Note: the PDK is modified. The flow below ran on ASAP7 with modified .lib files, in which the cells' delays, pin capacitances and power were randomly rescaled. The results are therefore not those of the original ASAP7. The other PDK files (.lef, .gds, wire RC) are unchanged.

## src/rtl/prog_loader.sv

```systemverilog
// prog_loader: UART (8N1) boot loader writing a length-prefixed stream of 32-bit words into program memory.
// Optional LOADER_CHECKSUM_EN: a trailing XOR checksum byte is required before start_out.
module prog_loader #(
  parameter int CLKS_PER_BIT = 434,
  parameter int MAX_WORDS = 256
) (
  input  logic        clk,
  input  logic        rst,
  input  logic        load_en,
  input  logic        rx,
  output logic [7:0]  mem_address,
  output logic [31:0] mem_data,
  output logic        mem_wren,
  output logic        start_out,
  output logic        busy,
  output logic [8:0]  word_count,
  output logic        err
);
  localparam int CW = $clog2(CLKS_PER_BIT + 1);
  localparam logic [CW-1:0] FULL = CW'(CLKS_PER_BIT - 1);
  localparam logic [CW-1:0] HALF = CW'(CLKS_PER_BIT / 2 - 1);
  typedef enum logic [1:0] {R_IDLE, R_START, R_DATA, R_STOP} rx_st_t;
  typedef enum logic [2:0] {IDLE, GET_LEN, GET_BYTE, WRITE, WRITE_HOLD, CHECK, DONE, ERR} st_t;
  rx_st_t rs, rs_n;
  st_t state, state_n;
  logic rx_s1, rx_s2, rx_d;
  logic [CW-1:0] cnt;
  logic [2:0] bit_idx;
  logic [7:0] sh;
  logic tick, byte_valid, frame_err;
  logic pend, take, active;
  logic [7:0] pend_byte;
  logic [1:0] idx;
  logic [8:0] n_words, n_len;
`ifdef LOADER_CHECKSUM_EN
  logic [7:0] chk;
`endif

  always_ff @(posedge clk or negedge rst)
    if (!rst) {rx_s1, rx_s2, rx_d} <= 3'b111;
    else {rx_s1, rx_s2, rx_d} <= {rx, rx_s1, rx_s2};

  assign tick = cnt == (rs == R_START ? HALF : FULL);

  always_ff @(posedge clk or negedge rst)
    if (!rst) rs <= R_IDLE;
    else rs <= rs_n;

  always_comb begin
    rs_n = rs;
    byte_valid = 1'b0;
    frame_err = 1'b0;
    case (rs)
      R_IDLE:  if (rx_d && !rx_s2) rs_n = R_START;
      R_START: if (tick) rs_n = rx_s2 ? R_IDLE : R_DATA;
      R_DATA:  if (tick && bit_idx == 3'd7) rs_n = R_STOP;
      default: if (tick) begin
        rs_n = R_IDLE;
        byte_valid = rx_s2;
        frame_err = !rx_s2;
      end
    endcase
  end

  always_ff @(posedge clk or negedge rst)
    if (!rst) begin
      cnt <= '0;
      bit_idx <= 3'd0;
      sh <= 8'd0;
    end else begin
      cnt <= (tick || rs == R_IDLE) ? '0 : cnt + 1'b1;
      bit_idx <= rs != R_DATA ? 3'd0 : bit_idx + 3'(tick);
      if (rs == R_DATA && tick) sh <= {rx_s2, sh[7:1]};
    end

  assign active = state inside {GET_LEN, GET_BYTE, WRITE, WRITE_HOLD, CHECK};
  assign busy = state inside {GET_BYTE, WRITE, WRITE_HOLD, CHECK};
  assign mem_wren = state == WRITE;
  assign n_len = {1'b0, pend_byte} + 9'd1;

  always_ff @(posedge clk or negedge rst)
    if (!rst) state <= IDLE;
    else state <= state_n;

  always_comb begin
    state_n = state;
    take = 1'b0;
    case (state)
      IDLE:       state_n = GET_LEN;
      GET_LEN:    if (pend) begin
        take = 1'b1;
        state_n = n_len > 9'(MAX_WORDS) ? ERR : GET_BYTE;
      end
      GET_BYTE:   if (pend) begin
        take = 1'b1;
        if (idx == 2'd3) state_n = WRITE;
      end
      WRITE:      state_n = WRITE_HOLD;
      WRITE_HOLD: state_n = word_count + 9'd1 == n_words ? CHECK : GET_BYTE;
`ifdef LOADER_CHECKSUM_EN
      CHECK:      if (pend) begin
        take = 1'b1;
        state_n = pend_byte == chk ? DONE : ERR;
      end
`else
      CHECK:      state_n = DONE;
`endif
      default:    ;
    endcase
    if (frame_err && active) state_n = ERR;
    if (!load_en) state_n = IDLE;
  end

  // A received byte waits in pend until a consuming state takes it, bridging the write cycles
  always_ff @(posedge clk or negedge rst)
    if (!rst) begin
      pend <= 1'b0;
      pend_byte <= 8'd0;
      n_words <= 9'd0;
      word_count <= 9'd0;
      idx <= 2'd0;
      mem_address <= 8'd0;
      mem_data <= 32'd0;
      start_out <= 1'b0;
      err <= 1'b0;
    end else begin
      if (!load_en || state inside {IDLE, DONE, ERR}) pend <= 1'b0;
      else if (byte_valid) pend <= 1'b1;
      else if (take) pend <= 1'b0;
      if (byte_valid) pend_byte <= sh;
      if (take && state == GET_LEN) begin
        n_words <= n_len;
        word_count <= 9'd0;
        idx <= 2'd0;
        mem_address <= 8'd0;
      end
      if (take && state == GET_BYTE) begin
        mem_data[{idx, 3'b000} +: 8] <= pend_byte;
        idx <= idx + 2'd1;
      end
      if (state == WRITE_HOLD) begin
        word_count <= word_count + 9'd1;
        mem_address <= mem_address + 8'd1;
      end
      start_out <= state_n == DONE && state != DONE;
      if (state_n == ERR && state != ERR) err <= 1'b1;
      else if (state_n == GET_LEN && state != GET_LEN) err <= 1'b0;
    end

`ifdef LOADER_CHECKSUM_EN
  always_ff @(posedge clk or negedge rst)
    if (!rst) chk <= 8'd0;
    else if (take && state == GET_LEN) chk <= pend_byte;
    else if (take && state == GET_BYTE) chk <= chk ^ pend_byte;
`endif
endmodule
```

## config.mk

```make
export PLATFORM = asap7
export DESIGN_NAME = prog_loader
export DESIGN_NICKNAME = d
export VERILOG_FILES = /design/src/rtl/prog_loader.sv
export SDC_FILE = /design/constraint.sdc
export NUM_CORES = 1
export LEC_CHECK = 0
export BC_NLDM_LIB_FILES = /design/modified/asap7sc7p5t_AO_RVT_FF_nldm_211120.lib /design/modified/asap7sc7p5t_INVBUF_RVT_FF_nldm_220122.lib /design/modified/asap7sc7p5t_OA_RVT_FF_nldm_211120.lib /design/modified/asap7sc7p5t_SIMPLE_RVT_FF_nldm_211120.lib /design/modified/asap7sc7p5t_SEQ_RVT_FF_nldm_220123.lib
export BUFFER_PORTS_ARGS = -buffer_cell BUFx2_ASAP7_75t_R
export CORE_ASPECT_RATIO = 0.5
export CORE_UTILIZATION = 30
export CORNER = BC
export DETAILED_ROUTE_END_ITERATION = 10
export PLACE_DENSITY_LB_ADDON = 0.05
export SYNTH_ARGS = -nofsm -noshare
export SYNTH_HDL_FRONTEND = slang
export SYNTH_SLANG_ARGS = --single-unit
export TNS_END_PERCENT = 100
```

## constraint.sdc

```tcl
# times in ps, capacitances in fF
create_clock -name clk -period 370 [get_ports clk]
set_input_delay 55.5 -clock clk [delete_from_list [all_inputs] [get_ports clk]]
set_output_delay 55.5 -clock clk [all_outputs]
set_load 2 [all_outputs]
```

## asap7_excerpts/config.mk

```make
# Some lines of asap7/config.mk
# A value set with ?= is a default, which the design's own settings replace.
export DONT_USE_CELLS          = *x1p*_ASAP7* *xp*_ASAP7*
export DONT_USE_CELLS          += SDF* ICG*
export IO_PLACER_H             ?= M4
export IO_PLACER_V             ?= M5
export MIN_ROUTING_LAYER       ?= M2
export MIN_CLK_ROUTING_LAYER   ?= M4
export MAX_ROUTING_LAYER       ?= M7
```

## asap7_excerpts/tech.lef

```lef
# Some lines of asap7/lef/asap7_tech_1x_201209.lef
LAYER M2
  TYPE ROUTING ;
  DIRECTION HORIZONTAL ;
  WIDTH 0.018 ;
  PITCH 0.045 0.036 ;
END M2
LAYER M3
  TYPE ROUTING ;
  DIRECTION VERTICAL ;
  PITCH 0.036 ;
  WIDTH 0.018 ;
END M3
LAYER M4
  TYPE ROUTING ;
  DIRECTION HORIZONTAL ;
  PITCH 0.048 ;
  WIDTH 0.024 ;
END M4
LAYER M5
  TYPE ROUTING ;
  DIRECTION VERTICAL ;
  PITCH 0.048 ;
  WIDTH 0.024 ;
END M5
LAYER M6
  TYPE ROUTING ;
  DIRECTION HORIZONTAL ;
  PITCH 0.064 ;
  WIDTH 0.032 ;
END M6
LAYER M7
  TYPE ROUTING ;
  DIRECTION VERTICAL ;
  PITCH 0.064 ;
  WIDTH 0.032 ;
  TYPE ROUTING ;
  DIRECTION VERTICAL ;
END M7
# Some lines of asap7/lef/asap7sc7p5t_28_R_1x_220121a.lef
SITE asap7sc7p5t
  CLASS CORE ;
  SIZE 0.054 BY 0.270 ;
END asap7sc7p5t
```

## asap7_excerpts/setRC.tcl

```tcl
# Some lines of asap7/setRC.tcl
# Resistance in kohm and capacitance in fF, per um of wire. Final timing uses extracted values instead.
set_layer_rc -layer M2 -resistance 4.62311E-02 -capacitance 1.84542E-01
set_layer_rc -layer M3 -resistance 3.63251E-02 -capacitance 1.53955E-01
set_layer_rc -layer M4 -resistance 2.03083E-02 -capacitance 1.89434E-01
set_layer_rc -layer M5 -resistance 1.93005E-02 -capacitance 1.71593E-01
set_layer_rc -layer M6 -resistance 1.18619E-02 -capacitance 1.76146E-01
set_layer_rc -layer M7 -resistance 1.25311E-02 -capacitance 1.47030E-01
set_wire_rc -signal -resistance 3.23151E-02 -capacitance 1.73323E-01
set_wire_rc -clock -resistance 5.13971E-02 -capacitance 1.44549E-01
```

## asap7_excerpts/modified/cells.lib

```liberty
/* modified .lib (not the original values) */
/* An excerpt, not the whole library; the values are the modified ones that the flow read. It holds,
   for a selection of cell families, the type with the most instances after synthesis. Some cells of
   the worst setup path after layout are included. Delay tables are given for some arcs of that
   path, cut to the rows and columns near its slews and loads. Further tables are examples, with
   their first few index points only. All files have the units and conditions of the first. Other
   cells, attributes and tables are omitted. */
/* /design/modified/asap7sc7p5t_AO_RVT_FF_nldm_211120.lib (modified) */
library (asap7sc7p5t_AO_RVT_FF_nldm_211120) {
  delay_model : table_lookup;
  capacitive_load_unit (1,ff);
  leakage_power_unit : "1pW";
  time_unit : "1ps";
  voltage_unit : "1V";
  nom_voltage : 0.77;
  lu_table_template (delay_template_7x7_x1) {
    variable_1 : input_net_transition;
    variable_2 : total_output_net_capacitance;
  }
  cell (AO21x1_ASAP7_75t_R) {
    area : 0.08748;
    leakage_power () {
      value : 50.8494;
    }
    pin (Y) {
      direction : output;
      function : "(A1 * A2) + (B)";
      timing () {
        related_pin : "A2";
        timing_sense : positive_unate;
        timing_type : combinational;
        cell_rise (delay_template_7x7_x1) {
          index_1 ("5, 10, 20, 40");
          index_2 ("1.44, 2.88, 5.76");
          values ( \
            "18.0329, 23.0352, 32.5019", \
            "19.7296, 24.7369, 34.2097", \
            "22.4673, 27.5099, 36.9178", \
            "25.7712, 30.889, 40.5276" \
          );
        }
      }
    }
    pin (A1) {
      direction : input;
      capacitance : 0.78121;
    }
    pin (A2) {
      direction : input;
      capacitance : 0.799058;
    }
    pin (B) {
      direction : input;
      capacitance : 0.799423;
    }
  }
  cell (AO31x2_ASAP7_75t_R) {
    area : 0.23328;
    pin (Y) {
      direction : output;
      function : "(A1 * A2 * A3) + (B)";
      timing () {
        related_pin : "A1";
        timing_sense : positive_unate;
        timing_type : combinational;
        cell_rise (delay_template_7x7_x1) {
          index_1 ("10, 20, 40");
          index_2 ("1.44, 2.88");
          values ( \
            "20.6165, 23.7571", \
            "23.6686, 26.8119", \
            "28.0335, 31.2228" \
          );
        }
      }
    }
    pin (A1) {
      direction : input;
      capacitance : 1.55813;
    }
    pin (A2) {
      direction : input;
      capacitance : 1.45866;
    }
    pin (A3) {
      direction : input;
      capacitance : 1.44598;
    }
    pin (B) {
      direction : input;
      capacitance : 1.25492;
    }
  }
}
/* /design/modified/asap7sc7p5t_INVBUF_RVT_FF_nldm_220122.lib (modified) */
library (asap7sc7p5t_INVBUF_RVT_FF_nldm_211120) {
  lu_table_template (delay_template_7x7_x1) {
    variable_1 : input_net_transition;
    variable_2 : total_output_net_capacitance;
  }
  cell (BUFx2_ASAP7_75t_R) {
    area : 0.0729;
    leakage_power () {
      value : 64.3642;
    }
    pin (Y) {
      direction : output;
      function : "A";
      timing () {
        related_pin : "A";
        timing_sense : positive_unate;
        timing_type : combinational;
        cell_rise (delay_template_7x7_x1) {
          index_1 ("5, 10");
          index_2 ("1.44, 2.88, 5.76");
          values ( \
            "9.11143, 10.7535, 13.6653", \
            "10.2062, 11.8441, 14.7577" \
          );
        }
      }
    }
    pin (A) {
      direction : input;
      capacitance : 0.744384;
    }
  }
  cell (INVx1_ASAP7_75t_R) {
    area : 0.04374;
    leakage_power () {
      value : 31.6377;
    }
    pin (Y) {
      direction : output;
      function : "!A";
      timing () {
        related_pin : "A";
        timing_sense : negative_unate;
        timing_type : combinational;
        cell_rise (delay_template_7x7_x1) {
          index_1 ("5, 10");
          index_2 ("0.72, 1.44, 2.88");
          values ( \
            "5.40546, 7.46082, 11.4855", \
            "6.94372, 9.21103, 13.2176" \
          );
        }
      }
    }
    pin (A) {
      direction : input;
      capacitance : 0.731576;
    }
  }
}
/* /design/modified/asap7sc7p5t_OA_RVT_FF_nldm_211120.lib (modified) */
library (asap7sc7p5t_OA_RVT_FF_nldm_211120) {
  lu_table_template (delay_template_7x7_x1) {
    variable_1 : input_net_transition;
    variable_2 : total_output_net_capacitance;
  }
  power_lut_template (power_template_7x7_x1) {
    variable_1 : input_transition_time;
    variable_2 : total_output_net_capacitance;
  }
  cell (OA21x2_ASAP7_75t_R) {
    area : 0.10206;
    leakage_power () {
      value : 68.6679;
    }
    pin (Y) {
      direction : output;
      function : "(A1 * B) + (A2 * B)";
      timing () {
        related_pin : "A1";
        timing_sense : positive_unate;
        timing_type : combinational;
        cell_rise (delay_template_7x7_x1) {
          index_1 ("5, 10");
          index_2 ("1.44, 2.88, 5.76");
          values ( \
            "13.4131, 15.5833, 19.3007", \
            "14.6664, 16.8371, 20.5516" \
          );
        }
      }
      internal_power () {
        related_pin : "B";
        when : "(!A1 * A2)";
        rise_power (power_template_7x7_x1) {
          index_1 ("5, 10");
          index_2 ("1.44, 2.88");
          values ( \
            "0.117183, 0.122606", \
            "0.113999, 0.119062" \
          );
        }
      }
    }
    pin (A1) {
      direction : input;
      capacitance : 0.674009;
    }
    pin (A2) {
      direction : input;
      capacitance : 0.706854;
    }
    pin (B) {
      direction : input;
      capacitance : 0.69359;
    }
  }
}
/* /design/modified/asap7sc7p5t_SIMPLE_RVT_FF_nldm_211120.lib (modified) */
library (asap7sc7p5t_SIMPLE_RVT_FF_nldm_250407) {
  lu_table_template (delay_template_7x7) {
    variable_1 : input_net_transition;
    variable_2 : total_output_net_capacitance;
  }
  power_lut_template (power_template_7x7) {
    variable_1 : input_transition_time;
    variable_2 : total_output_net_capacitance;
  }
  cell (AND3x1_ASAP7_75t_R) {
    area : 0.08748;
    cell_leakage_power : 69.6409;
    leakage_power () {
      value : 69.6409;
    }
    pin (Y) {
      direction : output;
      function : "(A * B * C)";
    }
    pin (A) {
      direction : input;
      capacitance : 0.823186;
    }
    pin (B) {
      direction : input;
      capacitance : 0.771683;
    }
    pin (C) {
      direction : input;
      capacitance : 0.813225;
    }
  }
  cell (AND5x1_ASAP7_75t_R) {
    area : 0.11664;
    pin (Y) {
      direction : output;
      function : "(A * B * C * D * E)";
      timing () {
        related_pin : "D";
        timing_sense : positive_unate;
        timing_type : combinational;
        cell_rise (delay_template_7x7) {
          index_1 ("10, 20");
          index_2 ("5.76, 11.52, 23.04");
          values ( \
            "37.5671, 51.2696, 77.4855", \
            "38.7058, 52.3908, 78.6083" \
          );
        }
      }
    }
    pin (A) {
      direction : input;
      capacitance : 0.712884;
    }
    pin (B) {
      direction : input;
      capacitance : 0.656509;
    }
    pin (C) {
      direction : input;
      capacitance : 0.654729;
    }
    pin (D) {
      direction : input;
      capacitance : 0.654323;
    }
    pin (E) {
      direction : input;
      capacitance : 0.70611;
    }
  }
  cell (NAND2x1_ASAP7_75t_R) {
    area : 0.08748;
    cell_leakage_power : 44.5439;
    leakage_power () {
      value : 44.5439;
    }
    pin (Y) {
      direction : output;
      function : "(!A) + (!B)";
      timing () {
        related_pin : "A";
        timing_sense : negative_unate;
        timing_type : combinational;
        cell_rise (delay_template_7x7) {
          index_1 ("5, 10");
          index_2 ("0.72, 1.44");
          values ( \
            "6.51415, 8.19605", \
            "7.89094, 9.58289" \
          );
        }
      }
      internal_power () {
        related_pin : "B";
        rise_power (power_template_7x7) {
          index_1 ("5, 10");
          index_2 ("0.72, 1.44, 2.88");
          values ( \
            "0.134676, 0.147244, 0.158744", \
            "0.122832, 0.133737, 0.14642" \
          );
        }
      }
    }
    pin (A) {
      direction : input;
      capacitance : 1.40267;
    }
    pin (B) {
      direction : input;
      capacitance : 1.40471;
    }
  }
  cell (NOR2x1_ASAP7_75t_R) {
    area : 0.08748;
    cell_leakage_power : 48.1665;
    leakage_power () {
      value : 48.1665;
    }
    pin (Y) {
      direction : output;
      function : "(!A * !B)";
      timing () {
        related_pin : "A";
        timing_sense : negative_unate;
        timing_type : combinational;
        cell_rise (delay_template_7x7) {
          index_1 ("5, 10");
          index_2 ("0.72, 1.44");
          values ( \
            "6.72714, 8.60009", \
            "7.93548, 9.86821" \
          );
        }
      }
    }
    pin (A) {
      direction : input;
      capacitance : 1.65595;
    }
    pin (B) {
      direction : input;
      capacitance : 1.67837;
    }
  }
  cell (OR3x1_ASAP7_75t_R) {
    area : 0.08748;
    cell_leakage_power : 51.6928;
    leakage_power () {
      value : 51.6928;
    }
    pin (Y) {
      direction : output;
      function : "(A) + (B) + (C)";
      timing () {
        related_pin : "A";
        timing_sense : positive_unate;
        timing_type : combinational;
        cell_fall (delay_template_7x7) {
          index_1 ("40, 80");
          index_2 ("2.88, 5.76, 11.52");
          values ( \
            "30.8586, 37.7984, 50.4515", \
            "37.0293, 43.9966, 56.85" \
          );
        }
      }
    }
    pin (A) {
      direction : input;
      capacitance : 0.784434;
    }
    pin (B) {
      direction : input;
      capacitance : 0.735824;
    }
    pin (C) {
      direction : input;
      capacitance : 0.775522;
    }
  }
  cell (TIEHIx1_ASAP7_75t_R) {
    area : 0.04374;
    cell_leakage_power : 0.570798;
    leakage_power () {
      value : 0.570798;
    }
    pin (H) {
      direction : output;
      function : "1";
    }
  }
  cell (XNOR2x2_ASAP7_75t_R) {
    area : 0.16038;
    cell_leakage_power : 118.861;
    leakage_power () {
      value : 118.861;
    }
    pin (Y) {
      direction : output;
      function : "(A * B) + (!A * !B)";
      timing () {
        related_pin : "A";
        timing_sense : non_unate;
        timing_type : combinational;
        cell_rise (delay_template_7x7) {
          index_1 ("5, 10, 20, 40");
          index_2 ("1.44, 2.88");
          values ( \
            "21.5647, 23.9228", \
            "22.7663, 25.13", \
            "24.8694, 27.2301", \
            "27.896, 30.2564" \
          );
        }
      }
    }
    pin (A) {
      direction : input;
      capacitance : 1.40691;
    }
    pin (B) {
      direction : input;
      capacitance : 1.31864;
    }
  }
}
/* /design/modified/asap7sc7p5t_SEQ_RVT_FF_nldm_220123.lib (modified) */
library (asap7sc7p5t_SEQ_RVT_FF_nldm_220123) {
  lu_table_template (delay_template_7x7) {
    variable_1 : input_net_transition;
    variable_2 : total_output_net_capacitance;
  }
  power_lut_template (passive_power_template_7x1) {
    variable_1 : input_transition_time;
  }
  cell (DFFASRHQNx1_ASAP7_75t_R) {
    area : 0.37908;
    leakage_power () {
      value : 123.936;
    }
    pin (QN) {
      direction : output;
      function : "IQN";
      timing () {
        related_pin : "CLK";
        timing_sense : non_unate;
        timing_type : rising_edge;
        cell_fall (delay_template_7x7) {
          index_1 ("5, 10, 20");
          index_2 ("2.88, 5.76, 11.52");
          values ( \
            "55.6404, 67.104, 85.5916", \
            "57.4705, 68.9306, 87.4175", \
            "60.8079, 72.2687, 90.7524" \
          );
        }
      }
    }
    pin (CLK) {
      direction : input;
      capacitance : 0.523278;
      internal_power () {
        when : "(!D * !RESETN * !SETN * !QN)";
        rise_power (passive_power_template_7x1) {
          index_1 ("5, 10, 20");
          values ( \
            "0.190665, 0.187906, 0.185234" \
          );
        }
      }
    }
    pin (D) {
      direction : input;
      capacitance : 0.648366;
    }
    pin (RESETN) {
      direction : input;
      capacitance : 0.835025;
    }
    pin (SETN) {
      direction : input;
      capacitance : 1.21104;
    }
    ff (IQN,IQNN) {
      clear : "!SETN";
      clocked_on : "CLK";
      next_state : "!D";
      preset : "!RESETN";
    }
  }
}
```

(results with the modified .lib)
# Word-level counts from Yosys, hierarchy flattened
# Index checks and enable logic that the tools add are counted.
op_classes:
  reduce_logical: 26
  n_eq_ne: 23
  addsub: 7
  magnitude_cmp: 1
  n_mux: 35
  n_shift: 2
op_table:
  columns: ["operator", "count"]
  rows:
  - ["$mux W9", 4]
  - ["$bwmux W32", 1]
  - ["$shift A8 B7 Y32 const A", 1]
  - ["$shiftx A8 B7 Y32", 1]
  - ["$mux W3", 8]
  - ["$eq A3 B3 Y1 const B", 7]
  - ["$add A9 B1 Y9 const B", 2]
  - ["$eq A9 B9 Y1", 2]
  - ["$pmux W3 S6", 1]
  - ["$mux W8", 2]
  - ["$mux W2", 7]
  - ["$mux W1", 11]
  - ["$add A8 B1 Y9 const B", 1]
  - ["$gt A9 B9 Y1 const B", 1]
  - ["$logic_and A1 B1 Y1", 9]
  - ["$reduce_bool A3 Y1", 3]
  - ["$add A8 B1 Y8 const B", 1]
  - ["$ne A2 B2 Y1 const B", 4]
  - ["$neg A5 Y7", 1]
  - ["$eq A3 B1 Y1 const B", 2]
  - ["$eq A3 B2 Y1 const B", 2]
  - ["$ne A3 B3 Y1 const B", 2]
  - ["$pmux W2 S3", 1]
  - ["$reduce_bool A2 Y1", 3]
  - ["other kinds (14)", 17]
word_totals:
  register_bits: 99
  elab_cells: 111

# Logic depth before layout (Yosys ltp)
depth:
  ltp_word: 12
  mapped_depth: 8
  ltp_nobuf: 7

# Worst setup path after synthesis
# No wires, ideal clock.
synth_path:
  kind: "register to register"
  startpoint: "reg word_count[1]"
  endpoint: "reg start_out"
  arrival_time_ps: 246.0
  path_stages_with_launch: 9
  setup_slack_ps: 106.2
  required_time_ps: 352.2
  setup_ps: 17.8
  cell_sequence: "DFFASRHQNx1 OR3x1 BUFx2 OR2x2 XNOR2x2 AND4x2 AO31x2 AO21x1 AND5x1"
synth_via:
  elab_chain_cells: 8
synth_lines:
  columns: ["item", "line_no", "text"]
  rows:
  - ["start: declaration", "16", "output logic [8:0] word_count,"]
  - ["start signal: assignment", "142", "word_count <= word_count + 9'd1;"]
  - ["$add A9 B1 Y9", "99", "WRITE_HOLD: state_n = word_count + 9'd1 == n_words ? CHECK : GET_BYTE;"]
  - ["$eq A9 B9 Y1", "99", null]
  - ["$mux W3", "99", null]
  - ["$pmux W3 S6", "88", "case (state)"]
  - ["$mux W3", "110", "if (frame_err && active) state_n = ERR;"]
  - ["$mux W3", "111", "if (!load_en) state_n = IDLE;"]
  - ["$eq A3 B3 Y1", "145", "start_out <= state_n == DONE && state != DONE;"]
  - ["$logic_and A1 B1 Y1", "145", null]
  - ["end signal: assignment", "124", "start_out <= 1'b0;"]
  - ["end signal: assignment", "145", null]
  - ["end: declaration", "14", "output logic start_out,"]
# No other way between the ends.
# A chain may end at the register's enable or synchronous reset.

# Final worst setup path
# Ends and elaborated chain as after synthesis.

# Use of the excerpt's cells after synthesis
synth_cell_usage:
  columns: ["lib_cell", "count", "area_um2"]
  rows:
  - ["DFFASRHQNx1", 99, 37.529]
  - ["INVx1", 75, 3.280]
  - ["NAND2x1", 43, 3.762]
  - ["OA21x2", 39, 3.980]
  - ["AND3x1", 35, 3.062]
  - ["AO21x1", 32, 2.799]
  - ["BUFx2", 29, 2.114]
  - ["OR3x1", 20, 1.750]
  - ["NOR2x1", 13, 1.137]
  - ["XNOR2x2", 9, 1.443]
  - ["AO31x2", 1, 0.233]
  - ["AND5x1", 1, 0.117]
  - ["TIEHIx1", 1, 0.044]
  - ["other types (20)", 122, 13.647]
  - ["total", 519, 74.897]

# Slew, load and delay along the final worst setup path
# With extracted wires. A load is pins plus wire; the timer also models wire resistance, so a delay can differ from the table's value at that load.
layout_launch:
  kind: "register to register"
  launch_clock_arrival_ps: 31.7
layout_arcs:
  columns: ["lib_cell", "pins", "edges", "input_wire_delay_ps", "input_transition_ps", "fanout", "output_load_fF", "arc_delay_ps", "out_arrival_ps"]
  rows:
  - ["DFFASRHQNx1", "CLK -> QN", "rise -> fall", 0.0, 11.5, 8, 6.92, 72.9, 104.6]
  - ["OR3x1", "A -> Y", "fall -> fall", 0.7, 56.7, 6, 7.63, 44.2, 149.5]
  - ["OR2x2", "A -> Y", "fall -> fall", 0.6, 41.0, 5, 5.56, 27.5, 177.6]
  - ["XNOR2x2", "A -> Y", "fall -> rise", 0.3, 17.7, 1, 0.89, 23.5, 201.4]
  - ["AND4x2", "C -> Y", "rise -> rise", 0.1, 7.6, 3, 4.15, 27.1, 228.6]
  - ["AO31x2", "A1 -> Y", "rise -> rise", 0.9, 18.6, 1, 1.11, 22.5, 252.0]
  - ["AO21x1", "A2 -> Y", "rise -> rise", 0.2, 12.1, 2, 1.64, 20.9, 273.1]
  - ["AND5x1", "D -> Y", "rise -> rise", 0.1, 16.2, 1, 0.71, 26.3, 299.5]
layout_capture:
  arrival_time_ps: 299.5
  required_time_ps: 386.8
  setup_slack_ps: 87.2

(results with the modified .lib)
==> key figures <==
Min path
  – Worst Hold Depth: 1
  – Worst hold path type: in -> reg
  – Hold Path Sink: rx_s1
  – HP Start: rx

Die
  – Die Span Y: 13.2 um
  – Die X: ~24 um
  – Placeable core area: 247 um2
  – IO Pins: 57
  – Core Rows: 41
  – Initial core utilization: 30.3%
  – Full die area: 321 um2

Critical path
  – R2r startpoint: word_count[1]
  – CP max FO: 8
  – CP cell instances: OR3x1 -> OR2x2 -> XNOR2x2 -> AND4x2 -> AO31x2 -> AO21x1 -> AND5x1
  – Worst setup EP type: register
  – Critical path class: reg -> reg
  – Worst Path Required: 387 ps
  – R2R depth: 7
  – Arrival @ worst endpoint: 300 ps
  – Worst setup SP type: register
  – Slowest cell on crit path: DFFASRHQNx1
  – CP peak stage delay: about 73 ps
  – Reg-to-Reg End: start_out
  – Flop-to-flop setup slack: around 87 ps

Clock tree
  – Clk pin slew, worst setup/hold paths: 12 ps
  – CTS tree: done
  – Post-CTS Setup Bufs: 0
  – CTS sink cnt: 99
  – Clk buf depth: 2
  – Max H-tree Level: 3
  – Hold Buf Count CTS: 0
  – CTS Buf Count: 9
  – Resized Gates After CTS: 0
  – Latest clock arrival within the worst-skew pair: approximately 32 ps
  – Root Buffer: BUFx8

Final layout
  – Post-Route Utilization: 35.0%
  – Layout area overhead: 15.3%
  – Non-Filler Instances: 747
  – Share of layout cells above drive strength 1: 26.3%
  – Design Area, Final: between 80 and 90 um2
  – Layout net count: ~660
  – Antenna Cells: 0

Synthesis
  – Mapped Area: 74.9 um2
  – #FFs+latches synth: between 90 and 100
  – Yosys warns: 1
  – Post-synthesis cell type count: 33
  – Sequential area share after synthesis: 50.1%
  – Share of the synthesized area in the top cell type: 50.1%
  – Syn avg cell area: approximately 0.14 um2
  – Synth Instances: about 520
  – Post-synth top area cell: DFFASRHQNx1
  – Synth top area cells: DFFASRHQNx1 50%, OA21x2 5.3%, NAND2x1 5.0%, INVx1 4.4%, AND3x1 4.1%

Power
  – Peak supply drop: 2.74 mV
  – Leakage: roughly 32 nW
  – Pwr dens: 5480 mW/mm2
  – Total power: 473 uW

Route
  – Routed vias: 4969
  – Antenna violation net count after detailed routing: 0
  – Wirelength per Cell: 2.10 um
  – 1st-pass router iterations: 3
  – Final WL: 1570 um
  – Initial DRC Count: 88
  – Residual DRC: 0
  – Drt via density: 6.65

Timing
  – Crit path time final: 283 ps
  – Pins Over Slew Limit: 0
  – Unrepaired setup endpoints after global routing: no
  – Worst Slack Setup Final: 87.2 ps
  – Setup Skew: 2.47 ps
  – Slew HR: 58.2%
  – WHS: between 15 and 20 ps
  – Setup tns final: 0 ps
  – Fmax: 3540 MHz
  – Final Hold Fails: 0
  – Least-Margin Pin Slew: 134 ps
  – Crit share post-route: 76.4%
  – Final setup fails: 0

Global route
  – Vias in the first global route: between 4000 and 5000
  – GRT overflow: 0
  – GRT Util Overall: 6.15%
  – Pin count of the biggest net entering global routing: 64
  – First-pass GRT wire length: 2430 um

Placed design
  – Post-DP HPWL: roughly 1100 um
  – Total placed cells including tap cells: ~730
  – Post-DP Area: 84.0 um2
  – I/O Buffers: 56
  – Pre-CTS WS: a little under 90 ps
  – Placer Congestion: 0.537

Run
  – Max cap viols: 0

Run status
  – Status: complete, no violations
[flip-flops by register name (all words and copies together), names as in the netlist, 2 cells and up]
| name | count |
|---|---|
| n_words | 9 |
| word_count | 9 |
| mem_address | 8 |
| state | 3 |
| pend_byte | 8 |
| rs | 2 |
| mem_data | 32 |
| sh | 8 |
| idx | 2 |
| cnt | 9 |
| bit_idx | 3 |
[cell type report]
class | count | area, um2
clock inverters | 3 | 0.219
clock buffers | 13 | 2.07
well taps | 82 | 2.39
fillers | 1243 | 161
flip-flops and latches | 99 | 37.5
tie cells | 99 | 4.33
inverters | 77 | 3.40
multi-input cells | 313 | 31.8
repair buffers | 61 | 4.58
[synth_stat cells, drive strengths merged]
cell type	instances
AND2	20
AND3	35
AND4	9
AND5	1
AO21	32
AO22	1
AO221	1
AO31	1
AO32	1
AOI21	23
AOI211	2
BUF	29
DFFASRHQN	99
INV	77
NAND2	43
NOR2	14
NOR3	2
OA21	39
OA22	1
OAI21	16
OAI22	1
OR2	15
OR3	20
OR4	13
OR5	3
TIEHI	1
XNOR2	11
XOR2	9
[worst max-delay path, delay by kind of cell, from the launching register on]
family / cells / cell delay, ps
DFF: 1 / 73
and+or+nand+nor: 4 / 125
AOI/OAI and AO/OA: 2 / 43
xor gates and xnor gates: 1 / 23
[logic make-up after synthesis]
logic type	count (synthesis)	synth area share (%)
XOR/XNOR	20	4.32
AND/OR/NAND/NOR	175	21.3
AO/OA/AOI/OAI	118	16.8
buffers and inverters	106	7.36
other	1	0.0584
flip-flops	99	50.1
[worst max-delay path by stage]
stage / start / to / slack [ps] / cells after the start
after detailed placement: word_count[1] / start_out / 89 / 7
after floorplan: word_count[1] / start_out / 106 / 8
after CTS: word_count[1] / start_out / 87 / 7
after global placement: word_count[1] / start_out / 90 / 7
after global routing: word_count[1] / start_out / 80 / 7
final: word_count[1] / start_out / 87 / 7
[routing by layer]
layer / wire (um) / vias up / part of all wire [%] / global-route usage [%]
M1: - / 1875 / - / -
M2: 715 / 2874 / 46 / 15.1
M3: 732 / 167 / 47 / 11.1
M4: 75 / 53 / 4.8 / 2.21
M5: 46 / 0 / 2.9 / 1.96
M6: 0 / 0 / 0 / 0
M7: 0 / - / 0 / 0
[report_power, final]
part | switching [mW] | internal (mW)
Sequential | 0.0220 | 0.148
Combinational | 0.0469 | 0.0256
Clock | 0.150 | 0.0801
[cells in the final DEF (no fill, tap or decap), types with 3 or more instances in the layout]
cell type	netlist	routed
TIEHIx1	1	99
OA21x2	39	39
AND2x2	20	20
AOI21x1	23	23
XOR2x2	9	9
OR4x1	13	13
OR2x2	15	15
NOR2x1	13	13
NAND2x1	43	43
OR3x1	20	20
AND4x1	8	8
OAI21x1	16	16
BUFx3	0	4
INVx1	75	76
XNOR2x2	9	9
AND3x1	35	35
BUFx8	0	9
BUFx2	29	56
AO21x1	32	32
BUFx5	0	3
DFFASRHQNx1	99	99
No activity file was read; power rests on OpenSTA's default activity.
